## config.mk

```make
export PLATFORM = ihp-sg13g2
export DESIGN_NAME = frame_buffer_ctrl
export DESIGN_NICKNAME = d
export VERILOG_FILES = /design/src/rtl/fb_ctrl_pkg.sv /design/src/rtl/rise_edge_det.sv /design/src/rtl/frame_buffer_ctrl.sv
export SDC_FILE = /design/constraint.sdc
export NUM_CORES = 1
export LEC_CHECK = 0
export BUFFER_PORTS_ARGS = -buffer_cell sg13g2_buf_1
export CAP_MARGIN = 15
export CORE_MARGIN = 20
export CORE_UTILIZATION = 33
export DETAILED_ROUTE_END_ITERATION = 7
export MAX_ROUTING_LAYER = Metal4
export PLACE_DENSITY = 0.77
export SYNTH_ARGS = -nofsm -noshare
export SYNTH_HDL_FRONTEND = slang
export SYNTH_SLANG_ARGS = --single-unit
```

## constraint.sdc

```tcl
create_clock -name clk_100Mhz -period 0.8 [get_ports clk_100Mhz]
set_input_delay 0.04 -clock clk_100Mhz [delete_from_list [all_inputs] [get_ports clk_100Mhz]]
set_output_delay 0.04 -clock clk_100Mhz [all_outputs]
set_load 0.02 [all_outputs]
```

## src/rtl/fb_ctrl_pkg.sv

```systemverilog
// Shared types and constants for the triple-buffer frame store controller.
package fb_ctrl_pkg;

  typedef logic [1:0] buf_idx_t;

  localparam int       NUM_BUF      = 3;
  localparam buf_idx_t RST_DISP_IDX = 2'd0;
  localparam buf_idx_t RST_WR_IDX   = 2'd1;
  localparam buf_idx_t RST_RDY_IDX  = 2'd2;

  typedef enum logic {EMPTY, RUN} phase_t;

  // The three indices sum to 0+1+2, so the free buffer is 3 - a - b.
  function automatic buf_idx_t spare_idx(buf_idx_t a, buf_idx_t b);
    return buf_idx_t'(NUM_BUF) - a - b;
  endfunction

endpackage

```

## src/rtl/rise_edge_det.sv

```systemverilog
// Rising-edge detector with enable gating; history tracks the input even when gated.
module rise_edge_det (
  input  logic clk,
  input  logic rst_n,
  input  logic en,
  input  logic din,
  output logic rise
);

  logic prev;

  always_ff @(posedge clk or negedge rst_n) begin
    if (!rst_n) prev <= 1'b0;
    else        prev <= din;
  end

  assign rise = din & ~prev & en;

endmodule

```

## src/rtl/frame_buffer_ctrl.sv

```systemverilog
// Triple-buffer ownership controller: writer / latest-complete / display rotation.
// Optional statistics counters are built only when FB_STATS_EN is defined.
module frame_buffer_ctrl
  import fb_ctrl_pkg::*;
#(
  parameter logic [31:0] BASE_ADDR    = 32'h1000_0000,
  parameter logic [31:0] FRAME_STRIDE = 32'h0010_0000
) (
  input  logic        clk_100Mhz,
  input  logic        sys_rst_n,
  input  logic        ctrl_en,
  input  logic        writer_done,
  input  logic        vsync_sync2,
  output logic [31:0] wr_base_addr,
  output logic [31:0] rd_base_addr,
  output logic [1:0]  wr_buf_idx,
  output logic [1:0]  rd_buf_idx,
  output logic        rd_frame_valid,
  output logic        swap_pulse,
  output logic [15:0] frames_written,
  output logic [15:0] frames_dropped,
  output logic [15:0] frames_repeated
);

  function automatic logic [31:0] buf_addr(buf_idx_t i);
    return BASE_ADDR + FRAME_STRIDE * {30'd0, i};
  endfunction

  logic wr_edge, vs_edge;

  rise_edge_det u_wr_det (
    .clk(clk_100Mhz), .rst_n(sys_rst_n), .en(ctrl_en), .din(writer_done), .rise(wr_edge)
  );

  rise_edge_det u_vs_det (
    .clk(clk_100Mhz), .rst_n(sys_rst_n), .en(ctrl_en), .din(vsync_sync2), .rise(vs_edge)
  );

  buf_idx_t disp, wr, rdy;
  logic     rdy_valid;
  phase_t   phase;

  buf_idx_t n_disp, n_wr, n_rdy;
  logic     n_rdy_valid, n_swap, n_drop, n_repeat;

  // Writer edge is applied first so a coincident vsync sees the fresh frame.
  always_comb begin
    n_disp      = disp;
    n_wr        = wr;
    n_rdy       = rdy;
    n_rdy_valid = rdy_valid;
    n_swap      = 1'b0;
    n_drop      = 1'b0;
    n_repeat    = 1'b0;
    if (wr_edge) begin
      n_rdy       = wr;
      n_rdy_valid = 1'b1;
      n_wr        = rdy_valid ? rdy : spare_idx(disp, wr);
      n_drop      = rdy_valid;
    end
    if (vs_edge) begin
      if (n_rdy_valid) begin
        n_disp      = n_rdy;
        n_rdy_valid = 1'b0;
        n_swap      = 1'b1;
      end else begin
        n_repeat = (phase == RUN);
      end
    end
  end

  always_ff @(posedge clk_100Mhz or negedge sys_rst_n) begin
    if (!sys_rst_n) begin
      disp         <= RST_DISP_IDX;
      wr           <= RST_WR_IDX;
      rdy          <= RST_RDY_IDX;
      rdy_valid    <= 1'b0;
      phase        <= EMPTY;
      swap_pulse   <= 1'b0;
      rd_base_addr <= buf_addr(RST_DISP_IDX);
      wr_base_addr <= buf_addr(RST_WR_IDX);
    end else begin
      disp         <= n_disp;
      wr           <= n_wr;
      rdy          <= n_rdy;
      rdy_valid    <= n_rdy_valid;
      swap_pulse   <= n_swap;
      rd_base_addr <= buf_addr(n_disp);
      wr_base_addr <= buf_addr(n_wr);
      // A swap only happens with a ready frame, which is exactly the EMPTY exit.
      case (phase)
        EMPTY:   if (n_swap) phase <= RUN;
        default: phase <= RUN;
      endcase
    end
  end

  assign rd_buf_idx     = disp;
  assign wr_buf_idx     = wr;
  assign rd_frame_valid = (phase == RUN);

`ifdef FB_STATS_EN
  logic [15:0] cnt_wr, cnt_drop, cnt_rep;

  always_ff @(posedge clk_100Mhz or negedge sys_rst_n) begin
    if (!sys_rst_n) begin
      cnt_wr   <= 16'h0;
      cnt_drop <= 16'h0;
      cnt_rep  <= 16'h0;
    end else begin
      if (wr_edge  && cnt_wr   != 16'hFFFF) cnt_wr   <= cnt_wr + 16'd1;
      if (n_drop   && cnt_drop != 16'hFFFF) cnt_drop <= cnt_drop + 16'd1;
      if (n_repeat && cnt_rep  != 16'hFFFF) cnt_rep  <= cnt_rep + 16'd1;
    end
  end

  assign frames_written  = cnt_wr;
  assign frames_dropped  = cnt_drop;
  assign frames_repeated = cnt_rep;
`else
  assign frames_written  = 16'h0;
  assign frames_dropped  = 16'h0;
  assign frames_repeated = 16'h0;
`endif

endmodule
```

==> summary.md, run 1 <==
| Metric | Value |
|---|---|
| Maximum clock rate | 1.269 GHz |
| Setup crit start kind | flop |
| Fin. Hold Viols | 0 |
| Initial antenna violation count | 0 |
| Cells after Synth | 156 |
| Hold Crit Class | primary input to flop |
| Pre-CTS setup slack | 0.01034 ns |
| Crit path time final | 0.7882 ns |
| Most frequent CP cell | buf_2 |
| Max-slew violations | 0 |
| Layout cell share with drive strength beyond 1 | 0.06818 |
| Skew final | 0.0006867 ns |
| Layout fillers | 310 |
| Worst path arrival time | 0.84 ns |
| Crit share post-route | 0.9852 |
| Max-fanout violation count | 0 |
| TritonCTS clock tree | built |
| Least-Margin Pin Slew | 0.1800 ns |
| VDD IR max | 0.006464 V |
| Max-cap violations | 0 |
| Starting Density | 0.3465 |
| Row count | 18 |
| Max Root-Sink Buffers | 2 |
| PortBufs | 14 |
| Multi-input logic area | 293.9 µm² |
| DR DRC count | 0 |
| DRT iter0 DRCs | 37 |
| Root Driver | buf_4 |
| Area share of the leading cell type in the synthesized netlist | 0.4854 |
| Syn Area/Cell | 10.74 µm² |
| Core area | 4834 µm² |
| Setup Total Neg Slack | 0 ns |
| Synthesis-to-finish area growth | 12.78% |
| Syn. warnings | 1 |
| RePlAce Congestion | 0.7652 |
| Status | complete, no violations |
| Yosys top cell by area | buf_1 |
| Final core utilization | 0.3908 |
| RSZ-0062 raised after global routing | yes |
| Final setup margin | 0.01182 ns |
| Worst skew pair latency | 0.17 ns |
| Inst Count DP | 169 |
| First-pass GRT wire length | 5702 µm |
| # diodes | 0 |
| CP Max Fanout | 7 |
| Most common cell in the synthesized netlist | buf_1 |
| Vias after detailed routing | 536 |
| CTS buffer count | 3 |
| Register area | 538.9 µm² |
| Top cells by area, synth | buf_1 49%, dfrbpq_1 32%, mux2_1 2.2% |
| Final Non-Filler Cells | 176 |
| Finish-stage setup viols | 0 |
| Layout Nets | 182 |
| Pin count of the biggest net entering global routing | 8 |
| Static Leak | 189.3 nW |
| CP max stage delay | 0.18 ns |
| WP data required | 0.85 ns |
| Die ar. | 12370 µm² |
| Total power | 0.001962 W |
| Sequential area share after synthesis | 0.3218 |
| Post-synth top cells | 112 x buf_1, 11 x dfrbpq_1, 5 x nor2_1 |
| Tap Cells | 0 |
| Total track usage | 0.06473 |
| Vias in the first global route | 631 |
| Post-Route WL | 4308 µm |
| Crit end category | flop |
| Post-DP HPWL | 3856 µm |
| Cells along the critical path | nand3b_1 -> buf_2 -> buf_2 -> a21oi_2 -> nor2_1 -> nor2_2 |
| H-tree Lvls | 1 |
| Clock Pin Slew Worst Setup and Hold Paths | 0.04 ns |
| Synthesized flop and latch total | 11 |
| CP max stage cell | dfrbpq_1 |
| Max-slew headroom | 0.9282 |
| DIE WIDTH | 111.2 µm |
| Synth Flop Type | dfrbpq_1 |
| Grt ovf | 0 |
| Vias per Instance | 3.045 |
| Synth unique cells | 22 |
| Pwr per Cell Area | 1039 nW/µm² |
| I/O pins | 123 |
| Post-route ant nets | 0 |
| Crit Path Category | flop to flop |
| Die H | 111.2 µm |
| Num Clock Sinks | 11 |
| WL/cell | 24.48 µm |
| First-pass detailed-route iteration total | 3 |
| Post-synthesis instance area | 1675 µm² |
-- where the power goes --
part	switching [W]	internal, W	total (W)
Combinational	0.000520	0.000187	0.000707
Sequential	0.0000753	0.000923	0.000999
Clock	0.000114	0.000141	0.000256
Total	0.000709	0.00125	0.00196
-- stage by stage --
step | area [µm²] | hold WS [ns]
final | 1889 | 0.09661
after global routing | 1889 | 0.1048
after CTS | 1869 | 0.08936
after detailed placement | 1780 | 0.1434
after global placement | 1780 | 0.1407
after floorplan | 2444 | 0.07223
-- logic make-up after synthesis --
family	Yosys count	share of synthesized area
DFF	11	0.3218
muxes	2	0.02167
xor gates and xnor gates	1	0.008668
other	2	0.008668
buffers and inverters	116	0.5038
AOI/OAI and AO/OA	5	0.03140
and+or+nand+nor	19	0.1040
-- flip-flops by register name (all words and copies together), names as in the netlist --
signal and flops:
rdy_valid 1, rd_frame_valid 1, wr_base_addr 2, rd_base_addr 2, u_wr_det.prev 1, rdy 2
u_vs_det.prev 1, swap_pulse 1
-- layout by cell type (no fill, tap or decap), drive strengths merged --
master and count:
nor3 1, buf 24, dlygate4sd3 2, mux2 2, nor2 5, a21oi 3
nand2b 2, a22oi 1, or2 1, nand3 2, dfrbpq 11, tielo 106
nand3b 2, tiehi 2, and2 1, inv 4, xnor2 1, nor2b 1
or4 1, o21ai 1, nand2 3
-- area by class of cell --
class	count	area share
Tie cell	108	0.4150
Multi-Input combinational cell	27	0.1556
Timing Repair Buffer	23	0.1095
Inverter	3	0.008646
Clock buffer	3	0.02305
Clock inverter	1	0.002882
Sequential cell	11	0.2853
-- routing by layer --
metal   part of all wire  wire length (µm)  vias to the layer above  GRT usage
Metal2              0.54              2318                      218     0.1171
Metal5                 0                 0                        -          -
Metal4            0.0030                13                        0          0
Metal1                 -                 -                      312          -
Metal3              0.46              1976                        6    0.07389
-- repair_timing --
item	in CTS	in global routing
pin swaps	0	2
gates resized for setup	0	5
gates cloned	0	0
setup buffers	1	0
endpoints found under the setup margin	1	4
endpoints found under the hold margin	2	0
hold buffers	2	0
-- final timing paths --
kind / start / to / slack, ns / cells after the start
max: u_wr_det.prev / wr_base_addr[20] / 0.01 / 6
min: ctrl_en / swap_pulse / 0.1 / 3
max reg2reg: u_wr_det.prev / wr_base_addr[20] / 0.01 / 6
min reg2reg: rdy[0] / rdy[0] / 0.32 / 2
max in group asynchronous: sys_rst_n / wr_base_addr[21] / 0.51 / 2
min in group asynchronous: sys_rst_n / swap_pulse / 0.18 / 1
-- worst max-delay path: cells and delay by family, from the launching register on --
kind	cells	cell delay, ns
AND/OR/NAND/NOR	3	0.22
buffers and inverters	2	0.21
flip-flops	1	0.18
AO/OA/AOI/OAI	1	0.05
Note: power is estimated with default switching activity, not from simulation.
==> inputs of run 2 (changes only) <==
--- a/config.mk
+++ b/config.mk
@@ -12,6 +12,7 @@
 export DETAILED_ROUTE_END_ITERATION = 7
 export MAX_ROUTING_LAYER = Metal4
 export PLACE_DENSITY = 0.77
+export REMOVE_ABC_BUFFERS = 1
 export SYNTH_ARGS = -nofsm -noshare
 export SYNTH_HDL_FRONTEND = slang
 export SYNTH_SLANG_ARGS = --single-unit
==> summary.md, run 2 (synthesized netlist as in run 1, its figures left out) <==
| Metric | Value |
|---|---|
| Initial antenna violation count | 0 |
| Vias after detailed routing | 530 |
| Register area | 538.9 µm² |
| Hold Crit Class | primary input to flop |
| PortBufs | 14 |
| TritonCTS clock tree | built |
| Root Driver | buf_4 |
| Max-cap violations | 0 |
| Grt ovf | 0 |
| Worst path arrival time | 0.81 ns |
| Final core utilization | 0.3881 |
| # diodes | 0 |
| Cells along the critical path | nand3b_1 -> buf_2 -> nand2_2 -> nor2b_2 -> mux2_1 |
| Multi-input logic area | 284.9 µm² |
| CTS buffer count | 3 |
| CP max stage delay | 0.18 ns |
| R2r startpoint | u_wr_det.prev |
| Reg2reg end | rd_base_addr[21] |
| CP Max Fanout | 5 |
| Largest registers | rd_base_addr (2), rdy (2), wr_base_addr (2) |
| Commonest non-fill, non-tap cells in the layout | 106 x tielo, 19 x buf_1, 11 x dfrbpq_1 |
| Num Clock Sinks | 11 |
| First-pass GRT wire length | 5529 µm |
| WL/cell | 23.33 µm |
| WHS | 0.08419 ns |
| Crit share post-route | 0.9416 |
| RSZ-0062 raised after global routing | yes |
| Static Leak | 185.7 nW |
| Setup crit end | rd_base_addr[21] |
| Vias in the first global route | 608 |
| Max-fanout violation count | 0 |
| Tap Cells | 0 |
| Pwr per Cell Area | 1042 nW/µm² |
| RePlAce Congestion | 0.6753 |
| DIE WIDTH | 111.2 µm |
| Crit Path Category | flop to flop |
| Pin count of the biggest net entering global routing | 7 |
| CP Launch Point | u_wr_det.prev |
| Setup Total Neg Slack | 0 ns |
| Setup crit start kind | flop |
| DR DRC count | 0 |
| CP max stage cell | dfrbpq_1 |
| HP Start | ctrl_en |
| Switch Pwr | 0.0006980 W |
| Pint | 0.001256 W |
| I/O pins | 123 |
| Die ar. | 12370 µm² |
| Post-Route WL | 4129 µm |
| Crit. path cell count | 5 |
| Critical path buffers and inverters | 1 |
| Post-DP HPWL | 3791 µm |
| FF-to-FF path depth | 5 |
| Layout cell share with drive strength beyond 1 | 0.05650 |
| VDD IR max | 0.004897 V |
| Layout Nets | 183 |
| Area after DPL | 1769 µm² |
| Post-route ant nets | 0 |
| Combinational Power Share | 0.357 |
| Skew final | 0.003877 ns |
| WP data required | 0.86 ns |
| Commonest non-fill, non-tap cell in the layout | tielo |
| Max Root-Sink Buffers | 2 |
| WL Metal2 | 2375 µm |
| Power share of the clock group | 0.136 |
| Metal4 routed WL | 15 µm |
| H-tree Lvls | 1 |
| FF-to-FF setup slack | 0.05 ns |
| Total track usage | 0.06180 |
| Row count | 18 |
| Synthesis-to-finish area growth | 12.03% |
| Max-slew violations | 0 |
| Max-slew headroom | 0.9391 |
| Fin. Hold Viols | 0 |
| Total power | 0.001954 W |
| Maximum clock rate | 1.328 GHz |
| Crit path time final | 0.7533 ns |
| Cell area after layout | 1876 µm² |
| Least-Margin Pin Slew | 0.1526 ns |
| Worst path top cell family by delay | simple AND/OR/NAND/NOR gates |
| Worst skew pair latency | 0.17 ns |
| Register share of total power | 0.507 |
| First-pass detailed-route iteration total | 2 |
| DRT iter0 DRCs | 41 |
| Core area | 4834 µm² |
| Layout fillers | 328 |
| Finish-stage setup viols | 0 |
| Switch share | 0.3572 |
| Die H | 111.2 µm |
| Status | complete, no violations |
| Starting Density | 0.3465 |
| Wire length on Metal3 | 1737 µm |
| Crit end category | flop |
| Clock Pin Slew Worst Setup and Hold Paths | 0.05 ns |
| Vias per Instance | 2.994 |
[run 2: worst min path at each step]
stage | endpoint | slack [ns] | depth (start not counted)
after floorplan | u_vs_det.prev | 0.07 | 0
after global placement | u_vs_det.prev | 0.14 | 1
after detailed placement | u_vs_det.prev | 0.15 | 1
after CTS | swap_pulse | 0.09 | 3
after global routing | swap_pulse | 0.1 | 3
final | swap_pulse | 0.08 | 3
[run 2: cell type report]
cell class              instances  share of cell area
repair buffers                 24              0.1083
multi-input cells              27              0.1518
tie cells                     108              0.4178
flip-flops and latches         11              0.2872
inverters                       3            0.008704
clock inverters                 1            0.002901
clock buffers                   3             0.02321
[run 2: per-stage QoR]
stage,worst slack [ns],instances
2_1_floorplan,-0.02555,149
3_3_place_gp,0.06363,169
3_5_place_dp,0.04967,169
4_1_cts,0.02970,175
5_1_grt,-0.03856,177
6_report,0.04672,177
[run 2: per-layer routing]
metal   vias up  track usage  part of all wire
Metal1      310            -                 -
Metal2      216       0.1187              0.58
Metal3        4      0.06542              0.42
Metal4        0            0            0.0036
Metal5        -            -                 0
[run 2: tightest hold or removal path: cells and delay by family]
| kind | cells | cell delay, ns |
|---|---|---|
| buffers and inverters | 1 | 0.06 |
| AO/OA/AOI/OAI | 1 | 0.06 |
| AND/OR/NAND/NOR | 1 | 0.06 |
[run 2: what timing repair did]
action                                 CTS  global route
endpoints found under the hold margin    2             0
hold buffers                             2             0
resized for setup                        0             4
setup buffers                            0             2
setup endpoints to repair                0             3
[run 2: power by group through the flow]
stage | clock (W) | sequential (W) | combinational, W
floorplan | 0 | 0.00108 | 0.000380
detailed placement | 0 | 0.000999 | 0.000660
CTS | 0.000273 | 0.000991 | 0.000668
global placement | 0 | 0.000996 | 0.000652
global route | 0.000294 | 0.00101 | 0.000778
finish | 0.000265 | 0.000992 | 0.000697
==> inputs of run 3 (changes only) <==
--- a/config.mk
+++ b/config.mk
@@ -5,13 +5,14 @@
 export SDC_FILE = /design/constraint.sdc
 export NUM_CORES = 1
 export LEC_CHECK = 0
+export ABC_AREA = 1
 export BUFFER_PORTS_ARGS = -buffer_cell sg13g2_buf_1
 export CAP_MARGIN = 15
 export CORE_MARGIN = 20
 export CORE_UTILIZATION = 33
 export DETAILED_ROUTE_END_ITERATION = 7
 export MAX_ROUTING_LAYER = Metal4
-export PLACE_DENSITY = 0.77
+export PLACE_DENSITY = 0.76
 export REMOVE_ABC_BUFFERS = 1
 export SYNTH_ARGS = -nofsm -noshare
 export SYNTH_HDL_FRONTEND = slang
==> summary.md, run 3 <==
| Metric | Value |
|---|---|
| Status | complete, no violations |
| Crit end category | flop |
| RePlAce Congestion | 0.7392 |
| Pin count of the biggest net entering global routing | 9 |
| Worst skew pair latency | 0.17 ns |
| Max-fanout violation count | 0 |
| CP max stage cell | dfrbpq_1 |
| Maximum clock rate | 1.261 GHz |
| Syn Area/Cell | 10.38 µm² |
| Syn. warnings | 1 |
| TritonCTS clock tree | built |
| Crit share post-route | 0.9917 |
| Worst path top cell family by delay | buffers and inverters |
| Worst path arrival time | 0.85 ns |
| DR DRC count | 0 |
| Crit path time final | 0.7933 ns |
| DRT iter0 DRCs | 47 |
| Crit. path cell count | 8 |
| Starting Density | 0.3480 |
| Synth Flop Type | dfrbpq_1 |
| RSZ-0062 raised after global routing | yes |
| Post-DP HPWL | 3773 µm |
| Max Root-Sink Buffers | 2 |
| Fin. Hold Viols | 0 |
| WP data required | 0.85 ns |
| Post-synthesis instance area | 1682 µm² |
| Pwr per Cell Area | 948.8 nW/µm² |
| Top cells by area, synth | buf_1 48%, dfrbpq_1 32%, nand2_1 3.5% |
| Yosys top cell by area | buf_1 |
| Crit Path Category | flop to flop |
| Commonest non-fill, non-tap cells in the layout | 106 x tielo, 21 x buf_1, 11 x dfrbpq_1, 9 x inv_1, 8 x nand2_1 |
| Row count | 18 |
| Least-Margin Pin Slew | 0.1461 ns |
| Synthesized flop and latch total | 11 |
| Vias per Instance | 2.935 |
| Initial antenna violation count | 0 |
| Total power | 0.001799 W |
| Final setup margin | 0.006662 ns |
| CP max stage delay | 0.18 ns |
| Tap Cells | 0 |
| Skew final | 0.002221 ns |
| Synth unique cells | 19 |
| Max-slew headroom | 0.9417 |
| Setup crit start kind | flop |
| Synthesis-to-finish area growth | 12.73% |
| DIE WIDTH | 111.4 µm |
| Clock Pin Slew Worst Setup and Hold Paths | 0.04 ns |
| First-pass detailed-route iteration total | 2 |
| Final Non-Filler Cells | 184 |
| Hold Crit Class | primary input to async pin |
| VDD IR max | 0.003965 V |
| CTS buffer count | 3 |
| Area share of the leading cell type in the synthesized netlist | 0.4833 |
| Static Leak | 186.3 nW |
| Commonest non-fill, non-tap cell in the layout | tielo |
| Vias in the first global route | 633 |
| Max-cap violations | 0 |
| Die ar. | 12410 µm² |
| Core area | 4834 µm² |
| First-pass GRT wire length | 5580 µm |
| FF-to-FF path depth | 8 |
| WL/cell | 22.77 µm |
| Grt ovf | 0 |
| Finish-stage setup viols | 0 |
| Root Driver | buf_4 |
| I/O pins | 123 |
| Post-synth top cells | 112 x buf_1, 11 x dfrbpq_1, 8 x inv_1, 8 x nand2_1, 4 x a21oi_1 |
| CP Max Fanout | 6 |
| PortBufs | 14 |
| Max-slew violations | 0 |
| Largest registers | rd_base_addr (2), rdy (2), wr_base_addr (2) |
| H-tree Lvls | 1 |
| Post-route ant nets | 0 |
| Post-Route WL | 4189 µm |
| Pre-CTS setup slack | -0.01068 ns |
| Layout Nets | 190 |
| Total track usage | 0.06203 |
| Sequential area share after synthesis | 0.3204 |
| Most common cell in the synthesized netlist | buf_1 |
| Num Clock Sinks | 11 |
| Die H | 111.4 µm |
| Vias after detailed routing | 540 |
| Cells along the critical path | inv_2 -> nand3_1 -> buf_2 -> buf_1 -> nand2b_1 -> o21ai_1 -> inv_1 -> a21oi_2 |
| Critical path buffers and inverters | 4 |
| WHS | 0.09586 ns |
| Layout cell share with drive strength beyond 1 | 0.06522 |
| Cells after Synth | 162 |
| # diodes | 0 |
| Inst Count DP | 172 |
[run 3: changes by cell type after synthesis, sizes merged, moves of 2 or more]
cell / before / now
nor2: 5 / 2
a21oi: 3 / 5
mux2: 2 / 0
inv: 3 / 9
nand2: 3 / 8
o21ai: 1 / 3
[run 3: stage by stage]
stage          instance area, µm²  utilization   TNS (ns)
2_1_floorplan                1624            -  -0.005622
3_3_place_gp                 1751       0.3622          0
3_5_place_dp                 1751       0.3622   -0.01068
4_1_cts                      1862       0.3851          0
5_1_grt                      1896       0.3923    -0.2491
6_report                     1896       0.3923          0
[run 3: kinds of logic after synthesis]
| logic type | after synthesis | synth area share |
|---|---|---|
| xor gates and xnor gates | 2 | 0.01726 |
| AOI/OAI and AO/OA | 9 | 0.05284 |
| DFF | 11 | 0.3204 |
| buffers and inverters | 122 | 0.5221 |
| other | 2 | 0.008630 |
| and+or+nand+nor | 16 | 0.07875 |
[run 3: final timing paths]
kind | endpoint | startpoint | slack, ns
worst max-delay path | rd_base_addr[21] | u_wr_det.prev | 0.007
worst min-delay path | u_vs_det.prev | sys_rst_n | 0.1
worst max register to register | rd_base_addr[21] | u_wr_det.prev | 0.007
worst min register to register | rd_frame_valid | rd_frame_valid | 0.32
max in group asynchronous | rd_base_addr[20] | sys_rst_n | 0.50
min in group clk_100Mhz | swap_pulse | vsync_sync2 | 0.10
[run 3: power breakdown]
group          internal, W  switching, W
Sequential        0.000878     0.0000682
Combinational     0.000142      0.000449
Clock             0.000142      0.000119
[run 3: cell type report]
type / instances / area (µm²)
fill: 321 / 2938
multi-input combinational: 27 / 270.3
clock buffer: 3 / 43.55
sequential: 11 / 538.9
tie: 108 / 783.8
timing repair buffer: 25 / 203.2
inverter: 9 / 50.80
clock inverter: 1 / 5.443
[run 3: metal layers]
layer   track usage  routed length [µm]  part of all wire  up-vias
Metal1            -                   -                 -      323
Metal2       0.1132                2337              0.56      217
Metal3      0.07009                1852              0.44        0
Metal4            0                   0                 0        0
Metal5            -                   0                 0        -
[run 3: repair_timing]
| action | in CTS | in global routing |
|---|---|---|
| gates cloned | 0 | 0 |
| setup buffers | 4 | 2 |
| hold endpoints to repair | 2 | 0 |
| hold buffers | 2 | 0 |
| setup endpoints to repair | 1 | 3 |
| resized for setup | 0 | 4 |
| pin swaps | 1 | 2 |
